--- src/rtl/data_mem_responder_pkg.sv ---
`default_nettype none
// ============================================================================
// Module  : riscv_mem_pkg
// Brief   : Shared definitions for the data-memory responder: load/store size
//           codes, responder FSM states and the byte-lane mask helper.
// Revision: 1.0 - initial release
// ============================================================================
package riscv_mem_pkg;

  // funct3-style access size codes
  localparam logic [2:0] SZ_B  = 3'b000;
  localparam logic [2:0] SZ_H  = 3'b001;
  localparam logic [2:0] SZ_W  = 3'b010;
  localparam logic [2:0] SZ_BU = 3'b100;
  localparam logic [2:0] SZ_HU = 3'b101;

  // Responder FSM states
  typedef enum logic [1:0] {
    ST_IDLE = 2'd0,
    ST_WAIT = 2'd1,
    ST_RESP = 2'd2
  } state_t;

  // Byte lanes touched by an access of the given size at the given offset.
  // Illegal size codes select no lanes.
  function automatic logic [3:0] lane_mask(input logic [2:0] size, input logic [1:0] addr_lo);
    logic [3:0] mask;
    mask = 4'b0000;
    case (size)
      SZ_B, SZ_BU: mask = 4'b0001 << addr_lo;
      SZ_H, SZ_HU: mask = addr_lo[1] ? 4'b1100 : 4'b0011;
      SZ_W:        mask = 4'b1111;
      default:     mask = 4'b0000;
    endcase
    return mask;
  endfunction

endpackage
`default_nettype wire

--- src/rtl/mem_lane_align.sv ---
`default_nettype none
// ============================================================================
// Module  : mem_lane_align
// Brief   : Combinational lane alignment for 32-bit data memory accesses.
//           Extracts and extends load data, replicates store data across
//           lanes, builds the byte write mask and flags illegal accesses.
// Revision: 1.0 - initial release
// ============================================================================
module mem_lane_align
  import riscv_mem_pkg::*;
(
  input  logic        we,
  input  logic [1:0]  addr_lo,
  input  logic [2:0]  size,
  input  logic [31:0] rdata_word,
  input  logic [31:0] wdata,
  output logic [31:0] load_data,
  output logic [31:0] wr_word,
  output logic [3:0]  wr_mask,
  output logic        err
);

  logic [31:0] w_shifted;

  assign w_shifted = rdata_word >> {addr_lo, 3'b000};

  // Legality: misaligned halves/words, unused size codes, unsigned store codes
  always_comb begin
    err = 1'b0;
    case (size)
      SZ_B:    err = 1'b0;
      SZ_H:    err = addr_lo[0];
      SZ_W:    err = (addr_lo != 2'b00);
      SZ_BU:   err = we;
      SZ_HU:   err = we | addr_lo[0];
      default: err = 1'b1;
    endcase
  end

  // Load extraction with sign or zero extension
  always_comb begin
    load_data = 32'h0;
    case (size)
      SZ_B:    load_data = {{24{w_shifted[7]}}, w_shifted[7:0]};
      SZ_BU:   load_data = {24'h0, w_shifted[7:0]};
      SZ_H:    load_data = {{16{w_shifted[15]}}, w_shifted[15:0]};
      SZ_HU:   load_data = {16'h0, w_shifted[15:0]};
      SZ_W:    load_data = rdata_word;
      default: load_data = 32'h0;
    endcase
  end

  // Store data replicated into every lane; the mask picks the live ones
  always_comb begin
    wr_word = wdata;
    case (size)
      SZ_B:    wr_word = {4{wdata[7:0]}};
      SZ_H:    wr_word = {2{wdata[15:0]}};
      default: wr_word = wdata;
    endcase
    wr_mask = (we && !err) ? lane_mask(size, addr_lo) : 4'b0000;
  end

endmodule
`default_nettype wire

--- src/rtl/data_mem_responder.sv ---
`default_nettype none
// ============================================================================
// Module  : data_mem_responder
// Brief   : Memory-side responder for the CPU load/store interface. One
//           request at a time over valid/ready, fixed access latency,
//           byte/half/word stores with lane masking, extended loads, and a
//           response over a second valid/ready pair.
// Revision: 1.0 - initial release
// ============================================================================
module data_mem_responder
  import riscv_mem_pkg::*;
#(
  parameter int ADDR_W  = 8,
  parameter int LATENCY = 2
) (
  input  logic              clk,
  input  logic              rst,
  input  logic              req_valid,
  output logic              req_ready,
  input  logic              req_we,
  input  logic [ADDR_W-1:0] req_addr,
  input  logic [2:0]        req_size,
  input  logic [31:0]       req_wdata,
  output logic              rsp_valid,
  input  logic              rsp_ready,
  output logic [31:0]       rsp_rdata,
  output logic              rsp_err
);

  localparam int         c_depth    = 2 ** (ADDR_W - 2);
  localparam logic [3:0] c_cnt_init = 4'(LATENCY - 1);

  state_t            r_state;
  state_t            w_next;
  logic [3:0]        r_cnt;
  logic              r_we;
  logic [ADDR_W-1:0] r_addr;
  logic [2:0]        r_size;
  logic [31:0]       r_wdata;
  logic [31:0]       r_rsp_rdata;
  logic              r_rsp_err;
  logic [31:0]       r_mem [c_depth];

  logic              w_accept;
  logic              w_access;
  logic              w_rsp_done;
  logic [31:0]       w_rd_word;
  logic [31:0]       w_load_data;
  logic [31:0]       w_wr_word;
  logic [3:0]        w_wr_mask;
  logic              w_err;

  assign w_accept   = req_valid && req_ready;
  assign w_rsp_done = rsp_valid && rsp_ready;
  // The counter runs LATENCY-1 down to 0 over WAIT; the access fires on the
  // edge leaving WAIT, so the response appears exactly LATENCY edges after
  // the accept edge for every legal LATENCY including 1.
  assign w_access   = (r_state == ST_WAIT) && (r_cnt == 4'd0);
  assign w_rd_word  = r_mem[r_addr[ADDR_W-1:2]];
  assign rsp_rdata  = r_rsp_rdata;
  assign rsp_err    = r_rsp_err;

  mem_lane_align u_align (
    .we         (r_we),
    .addr_lo    (r_addr[1:0]),
    .size       (r_size),
    .rdata_word (w_rd_word),
    .wdata      (r_wdata),
    .load_data  (w_load_data),
    .wr_word    (w_wr_word),
    .wr_mask    (w_wr_mask),
    .err        (w_err)
  );

  // FSM state register
  always_ff @(posedge clk or posedge rst) begin
    if (rst) r_state <= ST_IDLE;
    else     r_state <= w_next;
  end

  // Next-state and handshake outputs
  always_comb begin
    w_next    = r_state;
    req_ready = 1'b0;
    rsp_valid = 1'b0;
    case (r_state)
      ST_IDLE: begin
        req_ready = 1'b1;
        if (req_valid) w_next = ST_WAIT;
      end
      ST_WAIT: begin
        if (r_cnt == 4'd0) w_next = ST_RESP;
      end
      ST_RESP: begin
        rsp_valid = 1'b1;
        if (rsp_ready) w_next = ST_IDLE;
      end
      default: w_next = ST_IDLE;
    endcase
  end

  // Request capture, latency counter and response registers
  always_ff @(posedge clk or posedge rst) begin
    if (rst) begin
      r_cnt       <= 4'd0;
      r_we        <= 1'b0;
      r_addr      <= '0;
      r_size      <= 3'b000;
      r_wdata     <= 32'h0;
      r_rsp_rdata <= 32'h0;
      r_rsp_err   <= 1'b0;
    end else begin
      if (w_accept) begin
        r_we    <= req_we;
        r_addr  <= req_addr;
        r_size  <= req_size;
        r_wdata <= req_wdata;
        r_cnt   <= c_cnt_init;
      end else if (r_state == ST_WAIT && r_cnt != 4'd0) begin
        r_cnt <= r_cnt - 4'd1;
      end

      if (w_access) begin
        r_rsp_rdata <= (w_err || r_we) ? 32'h0 : w_load_data;
        r_rsp_err   <= w_err;
      end else if (w_rsp_done) begin
        r_rsp_rdata <= 32'h0;
        r_rsp_err   <= 1'b0;
      end
    end
  end

  // Storage write; not reset, and blocked while reset is held
  always_ff @(posedge clk) begin
    if (!rst && w_access) begin
      for (int i = 0; i < 4; i++) begin
        if (w_wr_mask[i]) r_mem[r_addr[ADDR_W-1:2]][8*i +: 8] <= w_wr_word[8*i +: 8];
      end
    end
  end

endmodule
`default_nettype wire
--- config.mk ---
export PLATFORM = ihp-sg13g2
export DESIGN_NAME = data_mem_responder
export DESIGN_NICKNAME = d
export VERILOG_FILES = /design/src/rtl/data_mem_responder_pkg.sv /design/src/rtl/mem_lane_align.sv /design/src/rtl/data_mem_responder.sv
export SDC_FILE = /design/constraint.sdc
export NUM_CORES = 2
export LEC_CHECK = 0
export ABC_AREA = 1
export BUFFER_PORTS_ARGS = -buffer_cell sg13g2_buf_2
export CORE_ASPECT_RATIO = 0.8
export CORE_MARGIN = 18
export CORE_UTILIZATION = 35
export CTS_CLUSTER_SIZE = 4
export DETAILED_ROUTE_END_ITERATION = 10
export PLACE_DENSITY = 0.53
export SYNTH_ARGS = -nofsm -noshare
export SYNTH_HDL_FRONTEND = slang
export SYNTH_HIERARCHICAL = 1
export SYNTH_SLANG_ARGS = --single-unit
--- constraint.sdc ---
create_clock -name clk -period 1.85 [get_ports clk]
set_input_delay 0.0925 -clock clk [delete_from_list [all_inputs] [get_ports clk]]
set_output_delay 0.0925 -clock clk [all_outputs]
set_load 0.02 [all_outputs]
--- ihp-sg13g2_excerpts/config.mk ---
# Some lines of ihp-sg13g2/config.mk
# The design's config.mk overrides what is set with ?=.
export DONT_USE_CELLS += \
sg13g2_lgcp_1 \
sg13g2_sighold \
sg13g2_slgcp_1 \
sg13g2_dfrbp_2
export IO_PLACER_V ?= Metal2
export IO_PLACER_H ?= Metal3
export CORE_MARGIN ?= 17.5
export PLACE_DENSITY ?= 0.65
export MIN_ROUTING_LAYER    ?= Metal2
export MAX_ROUTING_LAYER    ?= Metal5
--- ihp-sg13g2_excerpts/tech.lef ---
# Some lines of ihp-sg13g2/lef/sg13g2_tech.lef
LAYER Metal1
  TYPE ROUTING ;
  DIRECTION HORIZONTAL ;
  PITCH 0.42 ;
  WIDTH 0.16 ;
END Metal1
LAYER Metal2
  TYPE ROUTING ;
  DIRECTION VERTICAL ;
  PITCH 0.48 ;
  WIDTH 0.20 ;
END Metal2
LAYER Metal3
  TYPE ROUTING ;
  DIRECTION HORIZONTAL ;
  PITCH 0.42 ;
  WIDTH 0.20 ;
END Metal3
LAYER Metal4
  TYPE ROUTING ;
  DIRECTION VERTICAL ;
  PITCH 0.48 ;
  WIDTH 0.20 ;
END Metal4
LAYER Metal5
  TYPE ROUTING ;
  DIRECTION HORIZONTAL ;
  PITCH 0.42 ;
  WIDTH 0.20 ;
END Metal5
# Some lines of ihp-sg13g2/lef/sg13g2_stdcell.lef
SITE CoreSite
  CLASS CORE ;
  SIZE 0.48 BY 3.78 ;
END CoreSite
--- ihp-sg13g2_excerpts/setRC.tcl ---
# Some lines of ihp-sg13g2/setRC.tcl
# kohm/um and pF/um, for estimates until the routed wires are extracted.
set_layer_rc -layer Metal2 -resistance 2.53519E-03 -capacitance 1.69121E-04
set_layer_rc -layer Metal3 -resistance 1.54329E-03 -capacitance 1.82832E-04
set_layer_rc -layer Metal4 -resistance 6.31424E-04 -capacitance 1.66454E-04
set_layer_rc -layer Metal5 -resistance 6.84051E-04 -capacitance 8.57431E-05
set_wire_rc -signal -resistance 2.07259E-03 -capacitance 1.73072E-04
set_wire_rc -clock -resistance 2.48603E-03 -capacitance 1.44812E-04
--- ihp-sg13g2_excerpts/cells.lib ---
/* Parts of the Liberty data used for synthesis and timing (excerpt, values as in the source).
   Cells: for some kinds of gate, the type with the most instances after synthesis. It also covers
   part of the worst setup path after synthesis. Some of that path's arcs have their delay table,
   with only the index points near the path's slews and loads. Everything else is left out. */
/* ihp-sg13g2/lib/sg13g2_stdcell_typ_1p20V_25C.lib */
library (sg13g2_stdcell_typ_1p20V_25C) {
  delay_model : table_lookup;
  capacitive_load_unit (1,pf);
  leakage_power_unit : "1pW";
  time_unit : "1ns";
  voltage_unit : "1V";
  nom_temperature : 25;
  nom_voltage : 1.2;
  operating_conditions (sg13g2_stdcell_typ_1p20V_25C) {
    process : 1;
    temperature : 25;
    voltage : 1.2;
  }
  lu_table_template (TIMING_DELAY_7x7ds1) {
    variable_1 : input_net_transition;
    variable_2 : total_output_net_capacitance;
  }
  cell (sg13g2_buf_16) {
    area : 45.36;
    pin (X) {
      direction : "output";
      function : "A";
      timing () {
        related_pin : "A";
        timing_sense : positive_unate;
        timing_type : combinational;
        cell_rise (TIMING_DELAY_7x7ds1) {
          index_1 ("0.0186, 0.0966");
          index_2 ("0.001, 0.3744");
          values ( \
            "0.0559696, 0.129942", \
            "0.09361, 0.168776" \
          );
        }
      }
    }
    pin (A) {
      direction : "input";
      capacitance : 0.0170499;
    }
  }
  cell (sg13g2_dfrbpq_1) {
    area : 48.9888;
    cell_leakage_power : 510.516;
    pin (Q) {
      direction : "output";
      function : "IQ";
      timing () {
        related_pin : "CLK";
        timing_sense : non_unate;
        timing_type : rising_edge;
        cell_rise (TIMING_DELAY_7x7ds1) {
          index_1 ("0.0186, 0.0966");
          index_2 ("0.001, 0.0234");
          values ( \
            "0.156312, 0.221556", \
            "0.193883, 0.259702" \
          );
        }
      }
    }
    pin (CLK) {
      direction : "input";
      capacitance : 0.00276968;
    }
    pin (D) {
      direction : "input";
      capacitance : 0.00141962;
    }
    pin (RESET_B) {
      direction : "input";
      capacitance : 0.00508666;
    }
    ff (IQ,IQN) {
      clear : "RESET_B'";
      clocked_on : "CLK";
      next_state : "D";
    }
  }
  cell (sg13g2_inv_1) {
    area : 5.4432;
    pin (Y) {
      direction : "output";
      function : "!(A)";
      timing () {
        related_pin : "A";
        timing_sense : negative_unate;
        timing_type : combinational;
        cell_rise (TIMING_DELAY_7x7ds1) {
          index_1 ("0.0186, 0.0966, 0.174");
          index_2 ("0.001, 0.0234");
          values ( \
            "0.0205647, 0.0848969", \
            "0.0398334, 0.127379", \
            "0.0494593, 0.16103" \
          );
        }
      }
    }
    pin (A) {
      direction : "input";
      capacitance : 0.00286745;
    }
  }
  cell (sg13g2_nand2_1) {
    area : 7.2576;
    cell_leakage_power : 81.2456;
    pin (Y) {
      direction : "output";
      function : "!(A*B)";
      timing () {
        related_pin : "A";
        timing_sense : negative_unate;
        timing_type : combinational;
        cell_fall (TIMING_DELAY_7x7ds1) {
          index_1 ("0.0186, 0.0966");
          index_2 ("0.001, 0.0234");
          values ( \
            "0.0301493, 0.124142", \
            "0.0529312, 0.165599" \
          );
        }
      }
    }
    pin (A) {
      direction : "input";
      capacitance : 0.00288593;
    }
    pin (B) {
      direction : "input";
      capacitance : 0.00297812;
    }
  }
  cell (sg13g2_nor2_1) {
    area : 7.2576;
    cell_leakage_power : 82.9235;
    pin (Y) {
      direction : "output";
      function : "!(A+B)";
    }
    pin (A) {
      direction : "input";
      capacitance : 0.00304068;
    }
    pin (B) {
      direction : "input";
      capacitance : 0.00291906;
    }
  }
  cell (sg13g2_nor2_2) {
    area : 10.8864;
    pin (Y) {
      direction : "output";
      function : "!(A+B)";
      timing () {
        related_pin : "B";
        timing_sense : negative_unate;
        timing_type : combinational;
        cell_rise (TIMING_DELAY_7x7ds1) {
          index_1 ("0.0186, 0.0966");
          index_2 ("0.0234, 0.039");
          values ( \
            "0.0993172, 0.144975", \
            "0.133242, 0.179925" \
          );
        }
      }
    }
    pin (A) {
      direction : "input";
      capacitance : 0.00580332;
    }
    pin (B) {
      direction : "input";
      capacitance : 0.00560432;
    }
  }
  cell (sg13g2_o21ai_1) {
    area : 9.072;
    cell_leakage_power : 126.64;
    pin (Y) {
      direction : "output";
      function : "!((A1+A2)*B1)";
      timing () {
        related_pin : "A1";
        timing_sense : negative_unate;
        timing_type : combinational;
        cell_fall (TIMING_DELAY_7x7ds1) {
          index_1 ("0.0186, 0.0966");
          index_2 ("0.001, 0.0234");
          values ( \
            "0.0463427, 0.141384", \
            "0.0732122, 0.176555" \
          );
        }
      }
    }
    pin (A1) {
      direction : "input";
      capacitance : 0.00337155;
    }
    pin (A2) {
      direction : "input";
      capacitance : 0.0033406;
    }
    pin (B1) {
      direction : "input";
      capacitance : 0.00320963;
    }
  }
}
**Yosys cells after proc, flatten, opt, wreduce, memory -nomap -nowiden**

Memory sizes are Yosys's and may differ from the RTL's.
Cells that the tools add are included.

- Register bits after elaboration: 83
- RAM bits: 2048
- Input bits: 48
- Output and inout port bits: 35
- Word-level logic and storage cells: 72
- Memories kept: 1

Memories:

| memory | depth | width | read ports | clocked after Yosys merged registers in | wr ports | line | RTL |
|---|---|---|---|---|---|---|---|
| r_mem | 64 | 32 | 1 | 0 | 1 | data_mem_responder.sv:42 | `logic [31:0] r_mem [c_depth];` |

- Add/sub/neg operators: 1
- Equality and inequality tests: 9
- Shifts and indexed selects: 2
- Mux-type cells: 31
- Bitwise logic cells: 1
- Reductions and logical operators: 19

Operator list:

| kind | number |
|---|---|
| 32-bit one-hot mux with 5 select lines | 1 |
| 32-bit 2-to-1 mux | 3 |
| 32-bit one-hot mux with 2 select lines | 1 |
| 32-bit by 5-bit right shift with 16-bit output | 1 |
| 1-bit 2-to-1 mux | 16 |
| 4-bit 2-to-1 mux | 4 |
| 4-bit one-hot mux with 3 select lines | 1 |
| 3-bit equality test, second input constant | 2 |
| 1-bit logical AND | 6 |
| 2-bit 2-to-1 mux | 3 |
| 2-bit inequality test, second input constant | 3 |
| 2-bit one-hot mux with 3 select lines | 1 |
| 2-bit nonzero test | 3 |
| 1-bit one-hot mux with 5 select lines | 1 |
| 4-bit logical NOT | 1 |
| 4-bit nonzero test | 1 |
| 2-bit OR reduction | 2 |
| 1-bit by 2-bit << shifter with 4-bit output, first input constant | 1 |
| 4-bit by 1-bit subtractor with 4-bit output, second input constant | 1 |
| 3-bit by 1-bit equality test with 1-bit output, second input constant | 1 |
| 3-bit by 2-bit equality test with 1-bit output, second input constant | 1 |
| 3-bit logical NOT | 1 |
| 3-bit AND reduction | 1 |
| 2-bit by 1-bit equality test with 1-bit output, second input constant | 1 |
| other kinds (5) | 6 |

**Depth between registers and ports, before layout**

- Word-level depth: 8
- Mapped depth: 24
- Gate-level depth less buffers: 18

**Modules after synthesis**

The synthesis kept the hierarchy.

Modules (own cells, without submodules):

| module | times used | cells each | area each (sq um) | seq. area each (sq um) |
|---|---|---|---|---|
| data_mem_responder | 1 | 12322 | 202795.5 | 104395.1 |
| mem_lane_align | 1 | 252 | 2235.0 | 0.0 |

**Least setup slack after synthesis**

Ideal clock, no wire load.

- Path kind: register -> register
- Start point: register r_addr[2]
- End point: register r_rsp_rdata[15], in the netlist rsp_rdata[15]
- Setup time: 121 ps
- Data arrival time: 1762 ps
- Setup slack: -33 ps
- Stages on the path, launching flop included: 25
- Buffers on the path: 6
- Path through: dfrbpq_1 -> buf_16 -> inv_8 -> buf_8 -> nor2b_2 -> buf_8 -> buf_4 -> buf_4 -> nand2_1 -> nand2_1 -> nor2_1 -> nand2_1 -> nand2_1 -> nand2_1 -> nor2_1 -> nand2_1 -> nand3_1 -> nand2_2 -> nor2_2 -> nor2b_1 -> nor2_2 -> buf_8 -> nand2_2 -> inv_1 -> o21ai_1

- Longest elaborated chain between the ends: 5

RTL lines:

| item | line | RTL |
|---|---|---|
| from (decl) | data_mem_responder.sv:37 | `logic [ADDR_W-1:0] r_addr;` |
| from (signal assigned) | data_mem_responder.sv:115 | `r_addr <= req_addr;` |
| memory read 64 x 32 bit | - |  |
| via w_rd_word[31] | data_mem_responder.sv:47 | `logic [31:0] w_rd_word;` |
| 32-bit by 5-bit right shift with 16-bit output | mem_lane_align.sv:25 | `assign w_shifted = rdata_word >> {addr_lo, 3'b000};` |
| 32-bit one-hot mux with 5 select lines | mem_lane_align.sv:43 | `case (size)` |
| via w_load_data[15] | data_mem_responder.sv:48 | `logic [31:0] w_load_data;` |
| 32-bit 2-to-1 mux | data_mem_responder.sv:124 | `r_rsp_rdata <= (w_err \|\| r_we) ? 32'h0 : w_load_data;` |
| 32-bit 2-to-1 mux | data_mem_responder.sv:123 | `if (w_access) begin` |
| to (signal assigned) | data_mem_responder.sv:124 |  |
| to (decl) | data_mem_responder.sv:40 | `logic [31:0] r_rsp_rdata;` |

The timed path passes the listed nets, and every way through them passes these cells.
A chain may end at the register's enable or synchronous reset.

**Worst setup path in the final report**

- Start point: register r_addr[3]
- End point: register r_rsp_rdata[19], in the netlist rsp_rdata[19]

Same word-level chain as after synthesis.

**Use of the excerpt's cells after synthesis**

Cells by type:

| cell type | number | total area (sq um) |
|---|---|---|
| nand2_1 | 4569 | 33160.0 |
| o21ai_1 | 2136 | 19377.8 |
| dfrbpq_1 | 2131 | 104395.1 |
| nor2_1 | 597 | 4332.8 |
| buf_16 | 323 | 14651.3 |
| inv_1 | 122 | 664.1 |
| nor2_2 | 69 | 751.2 |
| types not in the excerpt (21) | 2627 | 27698.3 |
| total | 12574 | 205030.5 |

**Cell delays on the worst setup path before layout**

Ideal clock, no wire load.

- Path kind: register -> register
- Launch clock arrival: 0.0000 ns

Arc by arc:

| cell type | pins | edges | input transition (ns) | load (pF) | cell delay (ns) |
|---|---|---|---|---|---|
| dfrbpq_1 | CLK -> Q | rise -> rise | 0.0000 | 0.0173 | 0.1948 |
| buf_16 | A -> X | rise -> rise | 0.0798 | 0.0682 | 0.0990 |
| inv_8 | A -> Y | rise -> fall | 0.0333 | 0.0084 | 0.0213 |
| buf_8 | A -> X | fall -> fall | 0.0123 | 0.0642 | 0.0823 |
| nor2b_2 | B_N -> Y | fall -> fall | 0.0391 | 0.0084 | 0.0894 |
| buf_8 | A -> X | fall -> fall | 0.0314 | 0.0301 | 0.0794 |
| buf_4 | A -> X | fall -> fall | 0.0272 | 0.0248 | 0.0831 |
| buf_4 | A -> X | fall -> fall | 0.0340 | 0.0284 | 0.0889 |
| nand2_1 | A -> Y | fall -> rise | 0.0368 | 0.0029 | 0.0336 |
| nand2_1 | A -> Y | rise -> fall | 0.0272 | 0.0031 | 0.0415 |
| nor2_1 | A -> Y | fall -> rise | 0.0327 | 0.0031 | 0.0586 |
| nand2_1 | B -> Y | rise -> fall | 0.0467 | 0.0028 | 0.0520 |
| nand2_1 | A -> Y | fall -> rise | 0.0340 | 0.0029 | 0.0327 |
| nand2_1 | A -> Y | rise -> fall | 0.0410 | 0.0031 | 0.0459 |
| nor2_1 | A -> Y | fall -> rise | 0.0344 | 0.0031 | 0.0591 |
| nand2_1 | B -> Y | rise -> fall | 0.0471 | 0.0112 | 0.0884 |
| nand3_1 | C -> Y | fall -> rise | 0.0779 | 0.0060 | 0.0710 |
| nand2_2 | B -> Y | rise -> fall | 0.0547 | 0.0091 | 0.0633 |
| nor2_2 | A -> Y | fall -> rise | 0.0449 | 0.0065 | 0.0644 |
| nor2b_1 | A -> Y | rise -> fall | 0.0489 | 0.0055 | 0.0423 |
| nor2_2 | B -> Y | fall -> rise | 0.0320 | 0.0292 | 0.1222 |
| buf_8 | A -> X | rise -> rise | 0.1373 | 0.0568 | 0.1291 |
| nand2_2 | A -> Y | rise -> fall | 0.0460 | 0.0028 | 0.0394 |
| inv_1 | A -> Y | fall -> rise | 0.0267 | 0.0035 | 0.0299 |
| o21ai_1 | A1 -> Y | rise -> fall | 0.0240 | 0.0014 | 0.0500 |

- Data arrival time: 1.7617 ns
- Data required time: 1.7287 ns
- Setup slack: -0.0330 ns

==> impl_metrics.yaml <==
route:
  wl_um: 545000
  vias: 93900
  vias_per_cell: 5.51
  drc_errors: 0
  wl_metal3_um: 276000
  detail_route.wl_per_cell_um: 31.9
  drtAntennaViolNets: 0
  first_pass_iters: 5
  wl_metal4_um: 13900
  drt_iter0_drc: 4592
  wl_metal2_um: 253000
clock_network:
  ctsLongestPathBuffers: 4
  path_clk_slew_ns: 0.02
  cts_tree: "built"
  h-tree-depth: 7
  clock-root-buffer: "buf_16"
  cts_made_buffers: 670
  cts.sinks: 2131
  clk_latency_ns: 0.52
power_and_ir_drop:
  p_switching_mw: 46.4
  swShare_pct: 25.1
  comb_power_share_pct: 20.4
  ir_drop_uv: 34400
  p_clk_share_pct: 44.5
  fin_total_pwr_mw: 185
  power_density_mw_per_mm2: 681
  p_int_mw: 138
  p_leak_nw: 21600
  power_frac_seq_pct: 35.0
floorplanning:
  tap-cell-count: 0
  die_w_um: 892
  fp-row-count: 180
  start_util_pct: 35.2
  die-area_mm2: 0.643
  dieHeight_um: 721
  core-area_mm2: 0.582
  io-pin-count: 83
finish:
  syn2layout_area_growth_pct: 32.2
  layout-drive-gt1-share_pct: 21.2
  fillCellCount: 33800
  fin_nets: 17000
sta:
  hold_violations: 0
  rsz0062_at_grt: "true"
  clock_skew_ns: 0.0208
  relSlewSlack_pct: 80.3
  max_slew.worst_pin.slew_ns: 0.495
  fin_crit_ns: 2.28
  fmax_mhz: 439
  tns_ns: -55.63
  setup-violations-final: 682
  setup_ws_ns: -0.429
  drv_fanout: 8
  finalCritPeriodShare_pct: 123
  slew_viol_final: 0
setup_path:
  rr_startpoint: "r_addr[3]$_DFFE_PP0P_"
  end_kind: "flop"
  cp-start-kind: "flop"
  cp.required_ns: 2.23
  startpoint: "r_addr[3]$_DFFE_PP0P_"
  crit_fanout: 8
  cp.arrival_ns: 2.66
  crit_type: "reg2reg"
job:
  max-cap-violations: 0
yosys:
  yosysSeqAreaShare_pct: 50.9
  synth_area_mm2: 0.205
  synth_cell_types: 28
  synth.avg_cell_area_um2: 16.3
  ys_warn_count: 4
  synth-seq-cells: 2131
  synth_cells: 12600
global_route:
  grt_overflow_total: 0
  grt_pass1_vias: 95800
  antenna_found_initial: 3
  grt.total_usage_pct: 10.5
  grt_max_degree: 17
  grt_pass1_wl_um: 769000
worst_hold_path:
  hold_class: "in2reg"
  hold_start: "req_addr[7]"
placement:
  numPortBuffers: 82
  dpl.hpwl_um: 425000
  gp_congestion: 0.483
run_status:
  violations: "max-fanout violations, negative setup slack"
  status: "finished, violations left"
-- registers in the layout, indices dropped and copies added, names as in the netlist --
name / cells
rsp_err: 1
rsp_rdata: 32
r_wdata: 32
r_mem: 2048
r_size: 3
r_we: 1
r_state: 2
r_addr: 8
r_cnt: 4
-- metal layers --
metal | vias to the layer above | part of all wire [%] | GRT usage (%)
Metal5 | - | 0.21 | 0.0551
Metal4 | 32 | 2.6 | 0.194
Metal3 | 1558 | 51 | 19.9
Metal2 | 43200 | 46 | 21.9
Metal1 | 49100 | - | -
-- worst max-delay path: stages (launching register included) --
cell and delay, ns:
dfrbpq_2 0.23, inv_4 0.05, buf_8 0.07, nor2_2 0.06, buf_8 0.13, buf_16 0.09
buf_4 0.10, nand3_1 0.06, nand2_2 0.06, nor2_2 0.05, nand2_2 0.05, nand2_2 0.04
nand2_2 0.07, nor2_2 0.10, nand2_2 0.16, buf_8 0.13, nand3_1 0.05, nand2_2 0.06
nor2_2 0.09, nor2b_1 0.06, nor2_2 0.13, buf_8 0.13, nand2_2 0.05, inv_2 0.04
o21ai_1 0.06
-- cell usage after synthesis --
library cell   number  area, µm²
nand2_1          4569      33200
o21ai_1          2136      19400
dfrbpq_1         2131     104000
nand3_1          1082       9820
nor2_1            597       4330
nand2_2           517       5630
buf_4             423       6140
buf_16            323      14700
buf_1             255       1850
buf_2             158       1430
inv_1             122        664
nor2_2             69        751
mux2_1             46        835
dlygate4sd2_1      32        464
buf_8              27        637
nor2b_1            21        191
a21oi_1            12        109
nor3_1             12        109
inv_2               9       65.3
a22oi_1             8       86.8
nor3_2              7        114
nor2b_2             5       63.5
inv_4               4       43.5
inv_8               3       54.4
nand2b_1            3       27.2
a21o_1              1       12.7
and2_2              1       10.9
tiehi               1       7.26
-- cells by family (layout without fill, tap and decap cells) --
logic type / after synthesis / after routing / synth area share [%]
AO/OA/AOI/OAI: 2157 / 2157 / 9.55
buffers and inverters: 1356 / 3786 / 12.7
flip-flops: 2131 / 2131 / 50.9
multiplexers: 46 / 46 / 0.407
other: 1 / 2050 / 0.00354
AND/OR/NAND/NOR: 6883 / 6883 / 26.4
-- per-stage QoR --
step	cells	setup slack, ns	utilization [%]	instance area, µm²	hold WS [ns]
2_1_floorplan	14600	0.00102	-	220000	0.207
3_3_place_gp	16100	-0.818	39.5	230000	0.275
3_5_place_dp	16100	-0.822	39.5	230000	0.278
4_1_cts	17000	-0.410	46.0	268000	0.0337
5_1_grt	17100	-0.564	46.6	271000	0.0695
6_report	17100	-0.429	46.6	271000	0.225
-- repair_timing --
action | CTS | global route
hold buffers | 96 | 0
gates resized for setup | 191 | 485
pin swaps | 51 | 134
hold endpoints to repair | 106 | 0
setup buffers | 26 | 88
endpoints found under the setup margin | 1852 | 2070
-- power by group through the flow --
stage          Sequential [mW]  Clock, mW  Combinational, mW
6_report                  64.7       82.3               37.7
5_1_grt                   64.7       84.5               40.5
4_1_cts                   64.7       82.2               36.0
3_5_place_dp              65.1          0               35.0
3_3_place_gp              65.1          0               35.0
2_1_floorplan             64.8          0               16.8
-- cell type report --
| type | count | area [µm²] | area share [%] |
|---|---|---|---|
| flip-flops and latches | 2131 | 104000 | 38.5 |
| multi-input cells | 9086 | 75800 | 28.0 |
| repair buffers | 2870 | 39800 | 14.7 |
| clock inverters | 1 | 5.44 | 0.00201 |
| inverters | 138 | 909 | 0.335 |
| diodes | 2 | 10.9 | 0.00402 |
| clock buffers | 777 | 35200 | 13.0 |
| tie cells | 2048 | 14900 | 5.48 |
-- placed cells by master (no fill, tap or decap), types with 29 or more instances in the layout --
| master | synthesis | layout |
|---|---|---|
| dfrbpq_1 | 2131 | 2121 |
| buf_4 | 423 | 698 |
| tiehi | 1 | 2048 |
| o21ai_1 | 2136 | 2136 |
| nand2_1 | 4569 | 4357 |
| buf_1 | 255 | 894 |
| inv_2 | 9 | 29 |
| inv_1 | 122 | 96 |
| nor2_1 | 597 | 507 |
| nor2_2 | 69 | 159 |
| nand3_1 | 1082 | 1082 |
| nand2_2 | 517 | 729 |
| buf_8 | 27 | 547 |
| buf_16 | 323 | 858 |
| mux2_1 | 46 | 46 |
| dlygate4sd3_1 | 0 | 96 |
| buf_2 | 158 | 554 |
-- final timing paths --
kind / to / slack (ns) / cells after the start
worst max-delay path: rsp_rdata[19]$_DFFE_PP0P_ / -0.43 / 24
worst min-delay path: r_addr[7]$_DFFE_PP0P_ / 0.22 / 4
worst max register to register: rsp_rdata[19]$_DFFE_PP0P_ / -0.43 / 24
worst min register to register: r_mem[34][3]$_DFFE_PP_ / 0.28 / 2
max in group asynchronous: rsp_rdata[6]$_DFFE_PP0P_ / 0.83 / 6
min in group asynchronous: r_wdata[13]$_DFFE_PP0P_ / 0.31 / 3
Power figures use the tool's default switching activity.
